File: src/rtl/edit_sequencer_pkg.sv
// Shared types for the clock edit sequencer.
// Cursor fields, repeat FSM states and button bundle.
package edit_sequencer_pkg;

  typedef enum logic [2:0] {
    CUR_RUN  = 3'd0,
    CUR_SEC  = 3'd1,
    CUR_MIN  = 3'd2,
    CUR_HOUR = 3'd3
  } cursor_e;

  typedef enum logic [1:0] {
    IDLE   = 2'd0,
    PRESS  = 2'd1,
    REPEAT = 2'd2
  } rep_e;

  typedef struct packed {
    logic rst;
    logic mode;
    logic dn;
    logic up;
  } btn_t;

  function automatic cursor_e cursor_next(
    input cursor_e c
  );
    case (c)
      CUR_RUN:  return CUR_HOUR;
      CUR_HOUR: return CUR_MIN;
      CUR_MIN:  return CUR_SEC;
      default:  return CUR_RUN;
    endcase
  endfunction

endpackage

File: src/rtl/edit_sequencer_tick.sv
// Millisecond strobe generator.
// One-cycle pulse every CLK_HZ/1000 clocks.
module ms_tick_gen #(
  parameter int CLK_HZ = 100_000_000
) (
  input  logic clk,
  input  logic rst,
  output logic tick
);

  localparam int DIV = (CLK_HZ / 1000 < 1) ? 1 : CLK_HZ / 1000;
  localparam int W   = $clog2(DIV) + 1;

  logic [W-1:0] cnt;

  // Free-running divider, restarts from zero on reset
  always_ff @(posedge clk) begin
    if (rst) begin
      cnt  <= '0;
      tick <= 1'b0;
    end else if (cnt == W'(DIV - 1)) begin
      cnt  <= '0;
      tick <= 1'b1;
    end else begin
      cnt  <= cnt + 1'b1;
      tick <= 1'b0;
    end
  end

endmodule

File: src/rtl/edit_sequencer.sv
// Button-driven field editor for a clock display.
// Cursor, up/down auto-repeat, reset, timeout, blink.
module edit_sequencer
  import edit_sequencer_pkg::*;
#(
  parameter int CLK_HZ          = 100_000_000,
  parameter int REPEAT_DELAY_MS = 500,
  parameter int REPEAT_RATE_MS  = 100,
  parameter int TIMEOUT_MS      = 10000,
  parameter int BLINK_MS        = 250
) (
  input  logic       clk,
  input  logic       rst,
  input  logic       btnMode,
  input  logic       btnUp,
  input  logic       btnDown,
  input  logic       btnReset,
  output logic [2:0] cursorPos,
  output logic       up,
  output logic       down,
  output logic       reset,
  output logic       blink
);

  localparam int DW = $clog2(REPEAT_DELAY_MS) + 1;
  localparam int RW = $clog2(REPEAT_RATE_MS) + 1;
  localparam int TW = $clog2(TIMEOUT_MS) + 1;
  localparam int BW = $clog2(BLINK_MS) + 1;

  logic tick;

  ms_tick_gen #(
    .CLK_HZ(CLK_HZ)
  ) u_tick (
    .clk (clk),
    .rst (rst),
    .tick(tick)
  );

  btn_t    lvl, prev, edg;
  cursor_e cur, cur_n;
  rep_e    state, state_n;

  logic dir, dir_n, fire;
  logic editing, active, both, held;
  logic do_rst, do_mode, do_to, cur_chg;
  logic quiet;

  logic [DW-1:0] dly_cnt;
  logic [DW-1:0] q_cnt;
  logic [RW-1:0] rate_cnt;
  logic [TW-1:0] ina_cnt;
  logic [BW-1:0] b_cnt;

  assign lvl = {btnReset, btnMode, btnDown, btnUp};
  assign edg = lvl & ~prev;

  assign editing = (cur != CUR_RUN);
  assign active  = |lvl;
  assign both    = btnUp & btnDown;
  assign held    = dir ? btnDown : btnUp;

  assign do_rst  = edg.rst && editing;
  assign do_mode = edg.mode && !do_rst;
  assign do_to   = editing && !active &&
                   (ina_cnt == TW'(TIMEOUT_MS));

  assign cursorPos = cur;

  // Cursor priority: reset edge, then mode edge, then timeout
  always_comb begin
    cur_n = cur;
    if (do_rst)
      cur_n = CUR_RUN;
    else if (do_mode)
      cur_n = cursor_next(cur);
    else if (do_to)
      cur_n = CUR_RUN;
    cur_chg = (cur_n != cur);
  end

  // Repeat FSM next state and pulse request
  always_comb begin
    state_n = state;
    dir_n   = dir;
    fire    = 1'b0;
    if (cur_chg || !editing || both) begin
      state_n = IDLE;
    end else begin
      case (state)
        IDLE: begin
          if (edg.up || edg.dn) begin
            state_n = PRESS;
            dir_n   = edg.dn;
            fire    = 1'b1;
          end
        end
        PRESS: begin
          if (!held)
            state_n = IDLE;
          else if (tick &&
                   dly_cnt == DW'(REPEAT_DELAY_MS - 1))
            state_n = REPEAT;
        end
        REPEAT: begin
          if (!held)
            state_n = IDLE;
          else if (tick &&
                   rate_cnt == RW'(REPEAT_RATE_MS - 1))
            fire = 1'b1;
        end
        default: state_n = IDLE;
      endcase
    end
  end

  // Repeat FSM state register
  always_ff @(posedge clk) begin
    if (rst) begin
      state <= IDLE;
      dir   <= 1'b0;
    end else begin
      state <= state_n;
      dir   <= dir_n;
    end
  end

  // Hold-delay and repeat-rate timers live in their own state
  always_ff @(posedge clk) begin
    if (rst) begin
      dly_cnt  <= '0;
      rate_cnt <= '0;
    end else begin
      if (state != PRESS || state_n != PRESS)
        dly_cnt <= '0;
      else if (tick && dly_cnt < DW'(REPEAT_DELAY_MS))
        dly_cnt <= dly_cnt + 1'b1;
      if (state != REPEAT || state_n != REPEAT || fire)
        rate_cnt <= '0;
      else if (tick && rate_cnt < RW'(REPEAT_RATE_MS))
        rate_cnt <= rate_cnt + 1'b1;
    end
  end

  // Edge history, cursor and registered command pulses
  always_ff @(posedge clk) begin
    if (rst) begin
      prev  <= lvl;
      cur   <= CUR_RUN;
      up    <= 1'b0;
      down  <= 1'b0;
      reset <= 1'b0;
    end else begin
      prev  <= lvl;
      cur   <= cur_n;
      up    <= fire && !dir_n;
      down  <= fire && dir_n;
      reset <= do_rst;
    end
  end

  // Inactivity timer, cleared by any held button
  always_ff @(posedge clk) begin
    if (rst || active || !editing)
      ina_cnt <= '0;
    else if (tick && ina_cnt < TW'(TIMEOUT_MS))
      ina_cnt <= ina_cnt + 1'b1;
  end

  // Blink toggling, suppressed after each up/down pulse
  always_ff @(posedge clk) begin
    if (rst || cur_n == CUR_RUN) begin
      blink <= 1'b0;
      b_cnt <= '0;
      quiet <= 1'b0;
      q_cnt <= '0;
    end else if (fire) begin
      blink <= 1'b0;
      b_cnt <= '0;
      quiet <= 1'b1;
      q_cnt <= '0;
    end else if (quiet) begin
      blink <= 1'b0;
      b_cnt <= '0;
      if (tick) begin
        if (q_cnt >= DW'(REPEAT_DELAY_MS - 1)) begin
          quiet <= 1'b0;
          q_cnt <= '0;
        end else begin
          q_cnt <= q_cnt + 1'b1;
        end
      end
    end else if (tick) begin
      if (b_cnt >= BW'(BLINK_MS - 1)) begin
        blink <= ~blink;
        b_cnt <= '0;
      end else begin
        b_cnt <= b_cnt + 1'b1;
      end
    end
  end

endmodule
File: config.mk
export PLATFORM = asap7
export DESIGN_NAME = edit_sequencer
export DESIGN_NICKNAME = d
export VERILOG_FILES = /design/src/rtl/edit_sequencer_pkg.sv /design/src/rtl/edit_sequencer_tick.sv /design/src/rtl/edit_sequencer.sv
export SDC_FILE = /design/constraint.sdc
export NUM_CORES = 1
export LEC_CHECK = 0
export BUFFER_PORTS_ARGS = -buffer_cell BUFx4_ASAP7_75t_R
export CORE_UTILIZATION = 55
export CORNER = BC
export DETAILED_ROUTE_END_ITERATION = 6
export PLACE_DENSITY = 0.76
export SYNTH_ARGS = -nofsm -noshare
export SYNTH_HDL_FRONTEND = slang
export SYNTH_SLANG_ARGS = --single-unit
File: constraint.sdc
# times in ps, capacitances in fF
create_clock -name clk -period 430 [get_ports clk]
set_clock_uncertainty 15 [all_clocks]
set_input_delay 86 -clock clk [delete_from_list [all_inputs] [get_ports clk]]
set_output_delay 86 -clock clk [all_outputs]
set_load 5 [all_outputs]
; ---- After elaboration in Yosys (flattened, before gate mapping)
; Index checks and enable logic that the tools add are counted.
[word_totals]
regBits = 86
wordCells = 109
[classes]
reduce_logical = 36
bitwise_logic = 4
n_lt_le_gt_ge = 5
muxes = 26
n_eq_ne = 13
add_sub_neg = 6
[ops]
columns = operator, count
row1 = "10-bit by 1-bit adder with 10-bit output, second input constant", 2
row2 = "18-bit by 1-bit adder with 18-bit output, second input constant", 1
row3 = "18-bit by 17-bit == test with 1-bit output, second input constant", 1
row4 = "15-bit by 1-bit adder with 15-bit output, second input constant", 1
row5 = "15-bit by 14-bit == test with 1-bit output, second input constant", 1
row6 = "15-bit by 14-bit < comparator with 1-bit output, second input constant", 1
row7 = 1-bit 2-to-1 mux, 13
row8 = 2-bit case mux with 3 select lines, 2
row9 = 1-bit logical AND, 11
row10 = "10-bit by 9-bit == test with 1-bit output, second input constant", 1
row11 = "10-bit by 9-bit greater-or-equal comparator with 1-bit output, second input constant", 1
row12 = "10-bit by 9-bit < comparator with 1-bit output, second input constant", 1
row13 = 10-bit 2-to-1 mux, 1
row14 = 2-bit 2-to-1 mux, 5
row15 = "9-bit by 1-bit adder with 9-bit output, second input constant", 1
row16 = "9-bit by 8-bit greater-or-equal comparator with 1-bit output, second input constant", 1
row17 = 1-bit logical OR, 9
row18 = 3-bit 2-to-1 mux, 3
row19 = 9-bit 2-to-1 mux, 1
row20 = "8-bit by 1-bit adder with 8-bit output, second input constant", 1
row21 = "8-bit by 7-bit == test with 1-bit output, second input constant", 1
row22 = "8-bit by 7-bit < comparator with 1-bit output, second input constant", 1
row23 = 2-bit OR reduction, 4
row24 = "3-bit by 2-bit == test with 1-bit output, second input constant", 2
row25 = other kinds (17), 24

; ---- Depth between registers and ports, before layout
; Gate-level depths: netlist of run 1.
[depth]
depth_word = 15
ltp_mapped = 8
depth_no_buf = 6

; ---- Modules after synthesis
; A second synthesis of run 1 with hierarchy kept.
[hier_totals]
hier_cells = 425
area_unflattened_um2 = 57.912
[modules_own_cells]
columns = mod, cells_each, seq_area_each_um2, n_inst, area_each_um2
row1 = edit_sequencer, 336, 18.954, 1, 45.285
row2 = ms_tick_gen, 89, 5.540, 1, 12.626

; ---- Worst setup path after synthesis of run 1
; OpenSTA, ideal clock, no wires.
[synth_timing]
path_kind = input port to flip-flop
startpoint = input port btnReset
endpoint = register q_cnt[2]
t_arrival_ps = 233.7
path_buffers = 1
cell_stages = 7
required_ps = 399.6
setup_slack_ps = 165.9
setup_time_ps = 15.4
path_cell_list = AND2x2 > NAND2x1 > OA31x2 > OA211x2 > OA31x2 > BUFx6f > AND4x2
[synth_between]
elab_chain_cells = 12
word_cells_on_any_way = 18
classes_between = eq/ne (1) / mux (4) / bitwise (1) / reduce/logical (12)
[synth_rtl]
columns = item, line
row1 = from (decl), edit_sequencer.sv:17  ; input logic btnReset,
row2 = 4-bit OR reduction, edit_sequencer.sv:59  ; assign active = |lvl;
row3 = 1-bit logical NOT, edit_sequencer.sv:65  ; assign do_to = editing && !active &&
row4 = 1-bit logical AND (2 in a row), edit_sequencer.sv:65
row5 = 3-bit 2-to-1 mux, edit_sequencer.sv:77  ; else if (do_to)
row6 = 3-bit 2-to-1 mux, edit_sequencer.sv:75  ; else if (do_mode)
row7 = 3-bit 2-to-1 mux *, edit_sequencer.sv:73  ; if (do_rst)
row8 = 3-bit inequality test, edit_sequencer.sv:79  ; cur_chg = (cur_n != cur);
row9 = 1-bit logical OR (2 in a row), edit_sequencer.sv:87  ; if (cur_chg || !editing || both) begin
row10 = 1-bit 2-to-1 mux, edit_sequencer.sv:87
row11 = 2-bit OR reduction (no line) *, -
row12 = to (signal assigned), edit_sequencer.sv:190  ; q_cnt <= q_cnt + 1'b1;
row13 = to (decl), edit_sequencer.sv:50  ; logic [DW-1:0] q_cnt;
; Mark *: on every way between the ends. The rest lies on a longest branch, timed or not.
; A chain may end at the register's enable or synchronous reset.

; ---- Final worst setup path of run 1
[layout_timing]
startpoint = register u_tick.tick
endpoint = register q_cnt[7]
[layout_between]
elab_chain_cells = 6
word_cells_on_any_way = 7
classes_between = mux (4) / reduce/logical (3)
[layout_rtl]
columns = item, line
row1 = from (decl), edit_sequencer_tick.sv:8  ; output logic tick
row2 = from (signal assigned), edit_sequencer_tick.sv:20  ; tick <= 1'b0;
row3 = from (signal assigned), edit_sequencer_tick.sv:23  ; tick <= 1'b1;
row4 = from (signal assigned), edit_sequencer_tick.sv:26  ; tick <= 1'b0;
row5 = 1-bit logical AND, edit_sequencer.sv:108  ; else if (tick &&
row6 = 1-bit 2-to-1 mux, edit_sequencer.sv:108
row7 = 1-bit 2-to-1 mux, edit_sequencer.sv:106  ; if (!held)
row8 = 1-bit case mux with 2 select lines, edit_sequencer.sv:90  ; case (state)
row9 = 1-bit 2-to-1 mux, edit_sequencer.sv:87
row10 = 2-bit OR reduction (no line), -
; Several ways; a longest one is shown, not always the timed one.

==> implementation parameters, run 1 <==
Parameter                              Value

Outcome
  Status ... complete, no violations

Die
  Standard cell core area ... 101 sq um
  Die X ... 12.2 microns
  Die span in y ... 12.2 microns
  Die Footprint ... 149 sq um
  Number of top-level pins ... 13
  Number of placement rows ... 37
  Starting Density ... 0.564

Global routing
  M3 layer usage reported by global route ... 0.150
  Total overflow reported by the global router ... 0
  Global-route wire length before repair ... 1460 microns
  Global Route Usage Sum ... 0.0736
  Grt peak-use layer ... M2
  M2 usage in global routing ... 0.160
  Via count of the first global-routing pass ... between 3000 and 4000
  Pin count of the biggest net entering global routing ... 19
  M4 track utilization from global routing ... 0.0299

Critical path
  Cell seen most often among critical-path stages ... OR3x1_ASAP7_75t_R
  Max Fanout on Critical Path ... 14
  Launching element type of the critical path ... flip-flop
  Arrival @ worst endpoint ... 301 ps
  CP top delay family ... simple AND/OR/NAND/NOR gates
  Reg2reg setup slack ... 155 ps
  Count of buffer and inverter cells on the critical path ... 0
  Type of the worst setup path ... flip-flop to flip-flop
  Worst reg-to-reg path cell count ... 6
  Cell type of the slowest stage on the worst timing path ... DFFHQNx1_ASAP7_75t_R
  Crit end category ... flip-flop
  Series of cell instances along the critical path ... OR4x1, OR2x2, OR3x1, OR3x1, XOR2x2, AND3x1
  WP data required ... 456 ps
  Worst stage delay on the critical path ... 75 ps
  R2R Path End ... q_cnt[7]
  Reg2reg start ... u_tick.tick

Detailed routing
  Iteration-0 DRC Markers ... 75
  Sum of routed wire length over all layers ... 835 microns
  Post-detailed-route count of antenna-violating nets ... 0
  DRC violation count after routing ... 0
  Number of vias in the routed layout ... about 3500
  Mean routed wirelength per cell ... 1.66 microns
  Routed length on M2 ... ~340 microns
  Detailed-router iteration count before antenna repair ... 4
  M4 wire len ... 57 microns
  M3 wirelength from detailed routing ... 423 microns
  Vias/cell ... 6.95

Placed design
  Detailed Place HPWL ... 606 microns
  # port buffers ... 12
  Placed cell areas ... 59.7 sq um
  Cells after DPL ... 488
  Post-place setup slack ... 137 ps
  Routability-driven placement congestion ratio ... 0.524

Synthesis
  Most area-consuming cells after synthesis ... DFFHQNx1_ASAP7_75t_R, AND3x1_ASAP7_75t_R, XOR2x2_ASAP7_75t_R, AND2x2_ASAP7_75t_R, NAND2x1_ASAP7_75t_R
  Cell taking the most area after synthesis ... DFFHQNx1_ASAP7_75t_R
  Adder-Cell Fraction of Synth Area ... 0
  Number of flip-flops and latches in the synthesized netlist ... 84
  Simple logic cell fraction of the synthesized area ... 0.350
  Sequential share of the synthesized area ... 0.429
  Mean cell area of the mapped netlist ... 0.139 sq um
  Net Count, Synth ... about 420
  Number of distinct standard cells referenced by the synthesized netlist ... 34
  XOR/XNOR Fraction of Synth Area ... 0.0676
  Share of the synthesized area in compound gates (AO/OA/AOI/OAI) ... 0.116
  Number of standard cells after synthesis ... 412
  Async SR Flop Fraction ... 0
  Cell area after synthesis ... 57.2 sq um
  Yosys synthesis warning count ... 1
  Flip-flop cell with the highest count after synthesis ... DFFHQNx1_ASAP7_75t_R
  Cell with the most instances after synthesis ... DFFHQNx1_ASAP7_75t_R
  Portion of synthesized cell area occupied by the leading cell type ... 0.429
  Dominant combinational cell family by area after synthesis ... simple AND/OR/NAND/NOR gates
  Leading cell types by count after synthesis ... DFFHQNx1_ASAP7_75t_R, AND3x1_ASAP7_75t_R, INVx1_ASAP7_75t_R

Clocking
  Number of H-tree levels ... 3
  Hold buffer count at CTS ... 0
  Total setup buffers inserted after CTS ... 0
  Clock latency reported for the late side of the worst-skew pair ... slightly below 50 ps
  Clock input transition at the sequential cells of the worst setup and hold paths ... slightly above 30 ps
  Post-cts repair resize count ... 0
  CTS buffer count ... 9
  Clock buffer depth ... 2
  Sink count of the clock tree ... 84
  Clock root buffer ... BUFx2_ASAP7_75t_R
  Clock tree from TritonCTS ... done

Power
  Static leakage ... approximately 37 nW
  Peak supply drop ... between 3 and 4 mV
  Power per cell area ... 7910 nW/um^2
  Power, Total ... 482 uW

Timing
  Final worst setup slack ... 155 ps
  Final count of pins violating max slew ... 0
  Total Negative Setup Slacks ... 0 ps
  Worst hold margin ... between 20 and 30 ps
  Setup-violating endpoint count in the final report ... 0
  Highest achievable clock rate ... 3640 MHz
  Relative slew margins ... 0.720
  Slew at the pin closest to its max-slew limit ... 89.6 ps
  Final Cycle Share ... 0.640
  Hold Vio Cnt, Final ... 0
  Unrepaired setup endpoints after global routing ... no
  Clock period minus final worst setup slack ... 275 ps

Final layout
  Area grow syn2layout ... 6.68%
  Final antenna diode count ... 0
  Non-filler instance count after layout ... 504
  Final net count ... 431
  Final cell utilization of the core ... 0.601
  Fraction of final layout cells sized beyond drive strength 1 ... 0.284
  Post-route standard cell area excluding fillers ... 61.0 sq um

Min path
  Worst min-delay path class ... input port to flip-flop
  Startpoint of the most critical hold path ... btnReset
  Hold Crit Endpoint ... prev[3]
  Hold Path Stages ... 1

Job
  Max cap viols ... 0
[flip-flops by register name, summed over array words and instances (netlist names)]
register     count
u_tick.cnt      18
q_cnt            9
reset            1
blink            1
u_tick.tick      1
quiet            1
rate_cnt         8
dly_cnt         10
up               1
ina_cnt         15
b_cnt            8
down             1
prev             4
cursorPos        3
dir              1
state            2
[layout make-up]
type | instances | area (sq um)
clock buffer | 11 | 0.846
multi-input combinational | 288 | 30.5
sequential | 84 | 24.5
fill | 532 | 40.4
tap | 74 | 2.16
timing repair buffer | 12 | 1.22
clock inverter | 5 | 0.437
inverter | 30 | 1.31
[cell usage in the layout (no fill, tap or decap), types with 2 or more instances in the layout]
cell,n
AND2x4_ASAP7_75t_R,2
OA21x2_ASAP7_75t_R,10
AND4x1_ASAP7_75t_R,16
NAND2x1_ASAP7_75t_R,29
AND3x1_ASAP7_75t_R,43
NAND3x1_ASAP7_75t_R,3
OR3x1_ASAP7_75t_R,26
AOI211x1_ASAP7_75t_R,2
XOR2x2_ASAP7_75t_R,20
INVx3_ASAP7_75t_R,3
AO32x1_ASAP7_75t_R,2
XNOR2x2_ASAP7_75t_R,3
AO21x1_ASAP7_75t_R,4
AND5x1_ASAP7_75t_R,2
NOR2x1_ASAP7_75t_R,13
AOI221x1_ASAP7_75t_R,2
OA211x2_ASAP7_75t_R,4
OR2x2_ASAP7_75t_R,17
AOI21x1_ASAP7_75t_R,5
AND2x2_ASAP7_75t_R,29
BUFx2_ASAP7_75t_R,10
INVx1_ASAP7_75t_R,30
DFFHQNx1_ASAP7_75t_R,84
NOR3x1_ASAP7_75t_R,3
BUFx4_ASAP7_75t_R,12
AND4x2_ASAP7_75t_R,3
OAI21x1_ASAP7_75t_R,21
OR5x1_ASAP7_75t_R,10
OA31x2_ASAP7_75t_R,3
OR4x1_ASAP7_75t_R,12
[worst max-delay path by stage]
stage | start | to | slack, ps | cells past startpoint
global route | u_tick.tick | q_cnt[7] | 148 | 6
CTS | u_tick.tick | q_cnt[7] | 155 | 6
global placement | btnReset | q_cnt[6] | 140 | 7
detailed placement | btnReset | q_cnt[6] | 137 | 7
finish | u_tick.tick | q_cnt[7] | 155 | 6
floorplan | btnReset | q_cnt[2] | 166 | 7
[logic make-up after synthesis]
group                     count (synthesis)
AOI/OAI and AO/OA                        54
xor gates and xnor gates                 24
buffers and inverters                    40
DFF                                      84
and+or+nand+nor                         210
[power breakdown]
part	leakage, nW	total (mW)	switching [mW]	internal [mW]
Clock	0.848	0.152	0.107	0.0450
Combinational	22.1	0.0310	0.0175	0.0135
Sequential	13.8	0.299	0.00346	0.295
Total	36.7	0.482	0.128	0.354
[metal layers]
layer	part of all wire	vias to the layer above
M7	0	-
M6	0	0
M5	0.016	0
M4	0.068	15
M3	0.51	140
M2	0.41	1876
M1	-	1473
Power figures use the tool's default switching activity.
==> run 2, diff against run 1 <==
- clock period: 430 -> 260 ps (I/O delays scaled with it)
==> run 2 against run 1 <==
Effect of this change:
- critical path depth is the same
- largest power group unchanged
- register-to-register slack worse by 140 ps
- first-iteration DRC count up 75%
- cell area is 3.8% higher
- via count grew 4.0%
- core utilization grew 2.3 points
- fmax grew 11%
- clock power grew 76%
==> implementation parameters, run 2 (synthesis gave the netlist of run 1 again) <==
Parameter                              Value

Die
  Standard cell core area ... 101 sq um
  Starting Density ... 0.564
  Die Footprint ... ~150 sq um
  Die X ... 12.2 microns
  Number of placement rows ... 37
  Die span in y ... 12.2 microns
  Number of top-level pins ... 13

Clocking
  Clock input transition at the sequential cells of the worst setup and hold paths ... around 29 ps
  Clock buffer depth ... 2
  Post-cts repair resize count ... 0
  Hold buffer count at CTS ... 4
  Clock root buffer ... BUFx2_ASAP7_75t_R
  Sink count of the clock tree ... 84
  Clock latency reported for the late side of the worst-skew pair ... ~48 ps
  Clock tree from TritonCTS ... done
  CTS buffer count ... 9
  Number of H-tree levels ... 3
  Total setup buffers inserted after CTS ... 0

Final layout
  Post-route standard cell area excluding fillers ... around 63 sq um
  Fraction of final layout cells sized beyond drive strength 1 ... 0.325
  Largest registers ... u_tick.cnt (18), ina_cnt (15), dly_cnt (10)
  Area grow syn2layout ... 10.8%
  Max reg flops ... 18
  Commonest non-fill, non-tap cells in the layout ... DFFHQNx1_ASAP7_75t_R, AND3x1_ASAP7_75t_R, INVx1_ASAP7_75t_R
  Final net count ... between 400 and 500
  Largest reg by FF count ... u_tick.cnt
  Final antenna diode count ... 0
  Most common library cell in the layout ignoring fill and taps ... DFFHQNx1_ASAP7_75t_R

Power
  Int Pwr ... 618 uW
  Power per cell area ... 12900 nW/um^2
  Static leakage ... between 30 and 40 nW
  Sw Pwr ... 201 uW
  Share of total power consumed by net switching ... 0.246
  Combinational fraction of design power ... 0.075
  Clock power share ... 0.325
  Power share of the sequential group ... 0.600
  Peak supply drop ... 3.99 mV

Critical path
  WP data required ... 294 ps
  Max Fanout on Critical Path ... 18
  Launching element type of the critical path ... flip-flop
  Type of the worst setup path ... flip-flop to flip-flop
  Arrival @ worst endpoint ... 282 ps
  Crit end category ... flip-flop

Placed design
  Post-place setup slack ... 2.87 ps
  # port buffers ... 12
  Detailed Place HPWL ... 628 microns
  Routability-driven placement congestion ratio ... 0.511
  Placed cell areas ... 61.6 sq um

Timing
  Final worst setup slack ... 11.3 ps
  Hold Vio Cnt, Final ... 0
  Highest achievable clock rate ... a little over 4000 MHz
  Worst hold margin ... 5.91 ps
  Final Cycle Share ... 0.956
  Clock period minus final worst setup slack ... 249 ps
  Total Negative Setup Slacks ... 0 ps
  Slew at the pin closest to its max-slew limit ... 77.8 ps
  Setup-violating endpoint count in the final report ... 0
  Final count of pins violating max slew ... 0
  Relative slew margins ... 0.757
  Unrepaired setup endpoints after global routing ... no

Detailed routing
  M4 wire len ... around 41 microns
  Detailed-router iteration count before antenna repair ... 3
  Routed length on M2 ... 371 microns
  Vias/cell ... 6.87
  DRC violation count after routing ... 0
  Post-detailed-route count of antenna-violating nets ... 0
  Number of vias in the routed layout ... 3643
  M3 wirelength from detailed routing ... 418 microns
  Sum of routed wire length over all layers ... 849 microns
  Iteration-0 DRC Markers ... 131
  Mean routed wirelength per cell ... between 1.5 and 2 microns

Global routing
  Global-route wire length before repair ... between 1000 and 1500 microns
  Via count of the first global-routing pass ... 3536
  Total overflow reported by the global router ... 0
  Pin count of the biggest net entering global routing ... 19
  Global Route Usage Sum ... 0.0733

Outcome
  Status ... complete, no violations

Job
  Max cap viols ... 0

Min path
  Worst min-delay path class ... input port to flip-flop
run 2: cell count changes in the layout (fill, tap and decap cells not counted):
cell                before  now
BUFx3_ASAP7_75t_R        0   22
BUFx2_ASAP7_75t_R       10   14
BUFx12_ASAP7_75t_R       0    1
BUFx4f_ASAP7_75t_R       1    2
INVx5_ASAP7_75t_R        1    0
INVx6_ASAP7_75t_R        1    0
run 2: routing by layer:
metal,GRT usage,part of all wire,up-vias
M7,0,0,-
M6,0,0,0
M5,0.0263,0.020,0
M4,0.0160,0.048,18
M3,0.148,0.49,111
M2,0.167,0.44,1988
M1,-,-,1526
run 2: final timing paths:
path / startpoint / endpoint / slack [ps] / cells after the start
hold reg to reg: ina_cnt[13] / ina_cnt[13] / 29 / 1
setup reg to reg: ina_cnt[9] / q_cnt[0] / 11 / 6
setup / recovery: ina_cnt[9] / q_cnt[0] / 11 / 6
hold / removal: rst / reset / 6 / 2
run 2: power by group through the flow:
stage | clock network (mW) | logic [mW] | registers, mW
global route | 0.285 | 0.0638 | 0.492
finish | 0.267 | 0.0614 | 0.492
detailed placement | 0 | 0.0598 | 0.511
global placement | 0 | 0.0592 | 0.511
CTS | 0.271 | 0.0613 | 0.492
floorplan | 0 | 0.0456 | 0.512
run 2: area by class of cell:
class	instances	area (sq um)
timing repair buffer	38	3.44
inverter	30	1.31
fill	539	38.1
sequential	84	24.5
multi-input combinational	288	30.5
tap	74	2.16
clock inverter	3	0.219
clock buffer	13	1.20
run 2: through the flow:
stage | total power [mW] | util | instances
global placement | 0.570 | 0.608 | 510
global route | 0.841 | 0.624 | 530
finish | 0.820 | 0.624 | 530
CTS | 0.824 | 0.624 | 530
floorplan | 0.557 | - | 412
detailed placement | 0.571 | 0.608 | 510
run 2: worst max-delay path: stages, from the launching register on:
cell	delay, ps
DFFHQNx1_ASAP7_75t_R	52
OR3x1_ASAP7_75t_R	34
OR5x1_ASAP7_75t_R	36
OA31x2_ASAP7_75t_R	20
OA211x2_ASAP7_75t_R	27
OA31x2_ASAP7_75t_R	37
OA21x2_ASAP7_75t_R	22
==> run 3, diff against run 2 <==
- ABC_AREA: default -> 1
- CORE_ASPECT_RATIO: default -> 1.2
==> run 3 against run 2 <==
Effect of this change:
- area after synthesis grew 20%
- register-to-register slack is essentially flat
- sequential power about the same
- fmax increased by 0.51%
- via count grew 10%
- die area up 17%
- count of clock-buffer cells in the layout grew 2
- non-clock buffer count fell by 4
- synthesized cell count up 30%
- critical endpoint is now b_cnt[3]
==> implementation parameters, run 3 <==
Parameter                              Value

Synthesis
  Cell with the most instances after synthesis ... DFFHQNx1_ASAP7_75t_R
  Cell area after synthesis ... roughly 69 sq um
  Leading cell types by count after synthesis ... DFFHQNx1_ASAP7_75t_R, INVx1_ASAP7_75t_R, NOR2x1_ASAP7_75t_R
  Yosys synthesis warning count ... 1
  Flip-flop cell with the highest count after synthesis ... DFFHQNx1_ASAP7_75t_R
  Portion of synthesized cell area occupied by the leading cell type ... 0.356
  Mean cell area of the mapped netlist ... 0.128 sq um
  Number of distinct standard cells referenced by the synthesized netlist ... 33
  Number of standard cells after synthesis ... 537
  Number of flip-flops and latches in the synthesized netlist ... 84
  Sequential share of the synthesized area ... 0.356
  Net Count, Synth ... 543
  Async SR Flop Fraction ... 0
  Most area-consuming cells after synthesis ... DFFHQNx1_ASAP7_75t_R, NOR2x1_ASAP7_75t_R, NAND2x1_ASAP7_75t_R, INVx1_ASAP7_75t_R, XOR2x2_ASAP7_75t_R
  Cell taking the most area after synthesis ... DFFHQNx1_ASAP7_75t_R

Final layout
  Final cell utilization of the core ... 0.612
  Final net count ... roughly 580
  Non-filler instance count after layout ... 665
  Fill cell instance count of the final layout ... 637
  Final antenna diode count ... 0
  Fraction of final layout cells sized beyond drive strength 1 ... 0.257
  Area grow syn2layout ... 9.84%
  Reg area ... roughly 24 sq um
  Max reg flops ... 18
  Post-route standard cell area excluding fillers ... 75.5 sq um
  Largest reg by FF count ... u_tick.cnt
  Most common library cell in the layout ignoring fill and taps ... DFFHQNx1_ASAP7_75t_R
  Area taken by multi-input logic gates ... 39.2 sq um
  Commonest non-fill, non-tap cells in the layout ... DFFHQNx1_ASAP7_75t_R, INVx1_ASAP7_75t_R, NOR2x1_ASAP7_75t_R
  Largest registers ... u_tick.cnt (18), ina_cnt (15), dly_cnt (10)

Timing
  Final count of pins violating max slew ... 0
  Unrepaired setup endpoints after global routing ... no
  Highest achievable clock rate ... ~4000 MHz
  Total Negative Setup Slacks ... 0 ps
  Clock period minus final worst setup slack ... 247 ps
  Relative slew margins ... 0.704
  Final Cycle Share ... 0.952
  Setup-violating endpoint count in the final report ... 0
  Final worst setup slack ... 12.6 ps
  Hold Vio Cnt, Final ... 0
  Slew at the pin closest to its max-slew limit ... 94.8 ps
  Worst hold margin ... about 6.3 ps

Global routing
  Grt peak-use layer ... M3
  M4 track utilization from global routing ... 0.0197
  Pin count of the biggest net entering global routing ... 14
  M3 layer usage reported by global route ... 0.149
  Global Route Usage Sum ... 0.0698
  Global-route wire length before repair ... ~1600 microns
  M2 usage in global routing ... 0.147
  Via count of the first global-routing pass ... 4039
  Total overflow reported by the global router ... 0

Clocking
  Sink count of the clock tree ... 84
  Number of H-tree levels ... 3
  Clock tree from TritonCTS ... done
  Clock latency reported for the late side of the worst-skew pair ... 48 ps
  Clock buffer depth ... 2
  Total setup buffers inserted after CTS ... 0
  Clock input transition at the sequential cells of the worst setup and hold paths ... 19 ps
  CTS buffer count ... 9
  Clock root buffer ... BUFx4_ASAP7_75t_R

Detailed routing
  Number of vias in the routed layout ... approximately 4000
  Mean routed wirelength per cell ... 1.37 microns
  M3 wirelength from detailed routing ... 479 microns
  Post-detailed-route count of antenna-violating nets ... 0
  Sum of routed wire length over all layers ... 911 microns
  Vias/cell ... 6.04
  M4 wire len ... 38 microns
  DRC violation count after routing ... 0
  Routed length on M2 ... 375 microns
  Detailed-router iteration count before antenna repair ... 4
  Iteration-0 DRC Markers ... 79

Power
  Peak supply drop ... 5.37 mV
  Static leakage ... around 47 nW
  Power, Total ... 953 uW
  Power per cell area ... about 13000 nW/um^2

Placed design
  # port buffers ... 12
  Detailed Place HPWL ... a little over 700 microns
  Placed cell areas ... 73.1 sq um
  Cells after DPL ... 646
  Post-place setup slack ... between 2 and 2.5 ps
  Routability-driven placement congestion ratio ... 0.527

Critical path
  WP data required ... 279 ps
  Launching element type of the critical path ... flip-flop
  Type of the worst setup path ... flip-flop to flip-flop
  Max Fanout on Critical Path ... 6
  Worst reg-to-reg path cell count ... 10
  Crit end category ... flip-flop
  Arrival @ worst endpoint ... 266 ps

Die
  Die Footprint ... 174 sq um
  Number of placement rows ... 45
  Standard cell core area ... around 120 sq um
  Starting Density ... 0.557
  Number of top-level pins ... 13
  Die X ... approximately 12 microns
  Die span in y ... 14.2 microns

Min path
  Hold Path Stages ... 2
  Worst min-delay path class ... input port to flip-flop

Job
  Max cap viols ... 0

Outcome
  Status ... complete, no violations
[run 3: cell count changes in the layout (fill, tap and decap cells not counted), sizes merged, moves of 10 or more]
cell / previous run / this run
NOR2: 13 / 73
OR2: 17 / 4
AND3: 44 / 34
AO21: 4 / 27
NOR3: 3 / 20
OR3: 26 / 4
NAND2: 29 / 64
AOI21: 5 / 18
AND4: 19 / 4
INV: 33 / 85
[run 3: critical path, stage by stage, from the launching register on]
cell                  delay [ps]
DFFHQNx1_ASAP7_75t_R          58
NAND3x1_ASAP7_75t_R           22
NAND2x1_ASAP7_75t_R           18
OA21x2_ASAP7_75t_R            19
OAI21x1_ASAP7_75t_R           11
INVx1_ASAP7_75t_R             10
NAND3x1_ASAP7_75t_R           10
NAND2x1_ASAP7_75t_R           15
OAI21x1_ASAP7_75t_R           19
BUFx3_ASAP7_75t_R             24
NOR3x1_ASAP7_75t_R            10
[run 3: cell type report]
type                    count  area share
multi-input cells         357       0.520
well taps                  90      0.0348
flip-flops and latches     84       0.324
clock buffers              15      0.0282
repair buffers             34      0.0427
clock inverters             1    0.000966
inverters                  84      0.0494
[run 3: per-layer routing]
| metal | up-vias | part of all wire |
|---|---|---|
| M7 | - | 0 |
| M6 | 0 | 0 |
| M5 | 0 | 0.021 |
| M4 | 18 | 0.042 |
| M3 | 87 | 0.53 |
| M2 | 2154 | 0.41 |
| M1 | 1755 | - |
[run 3: timing repair]
action                     4_1_cts  5_1_grt
hold endpoints to repair         3        0
resized for setup                0        0
setup endpoints to repair        0        0
hold buffers                     3        0
[run 3: report_power, final]
group | leakage [nW] | switching (mW) | internal (mW)
Sequential | 13.8 | 0.00426 | 0.490
Combinational | 31.1 | 0.0528 | 0.0303
Clock | 1.86 | 0.165 | 0.211
Total | 46.7 | 0.222 | 0.730
[run 3: cells by family after synthesis]
family / share of synthesized area
and+or+nand+nor: 0.385
AOI/OAI and AO/OA: 0.121
DFF: 0.356
buffers and inverters: 0.0730
xor gates and xnor gates: 0.0653
[run 3: worst paths after layout]
check                                   from          to  slack, ps
worst max-delay path            cursorPos[2]    b_cnt[3]         13
worst min-delay path                 btnMode     prev[2]          6
worst max register to register  cursorPos[2]    b_cnt[3]         13
worst min register to register    ina_cnt[1]  ina_cnt[1]         24
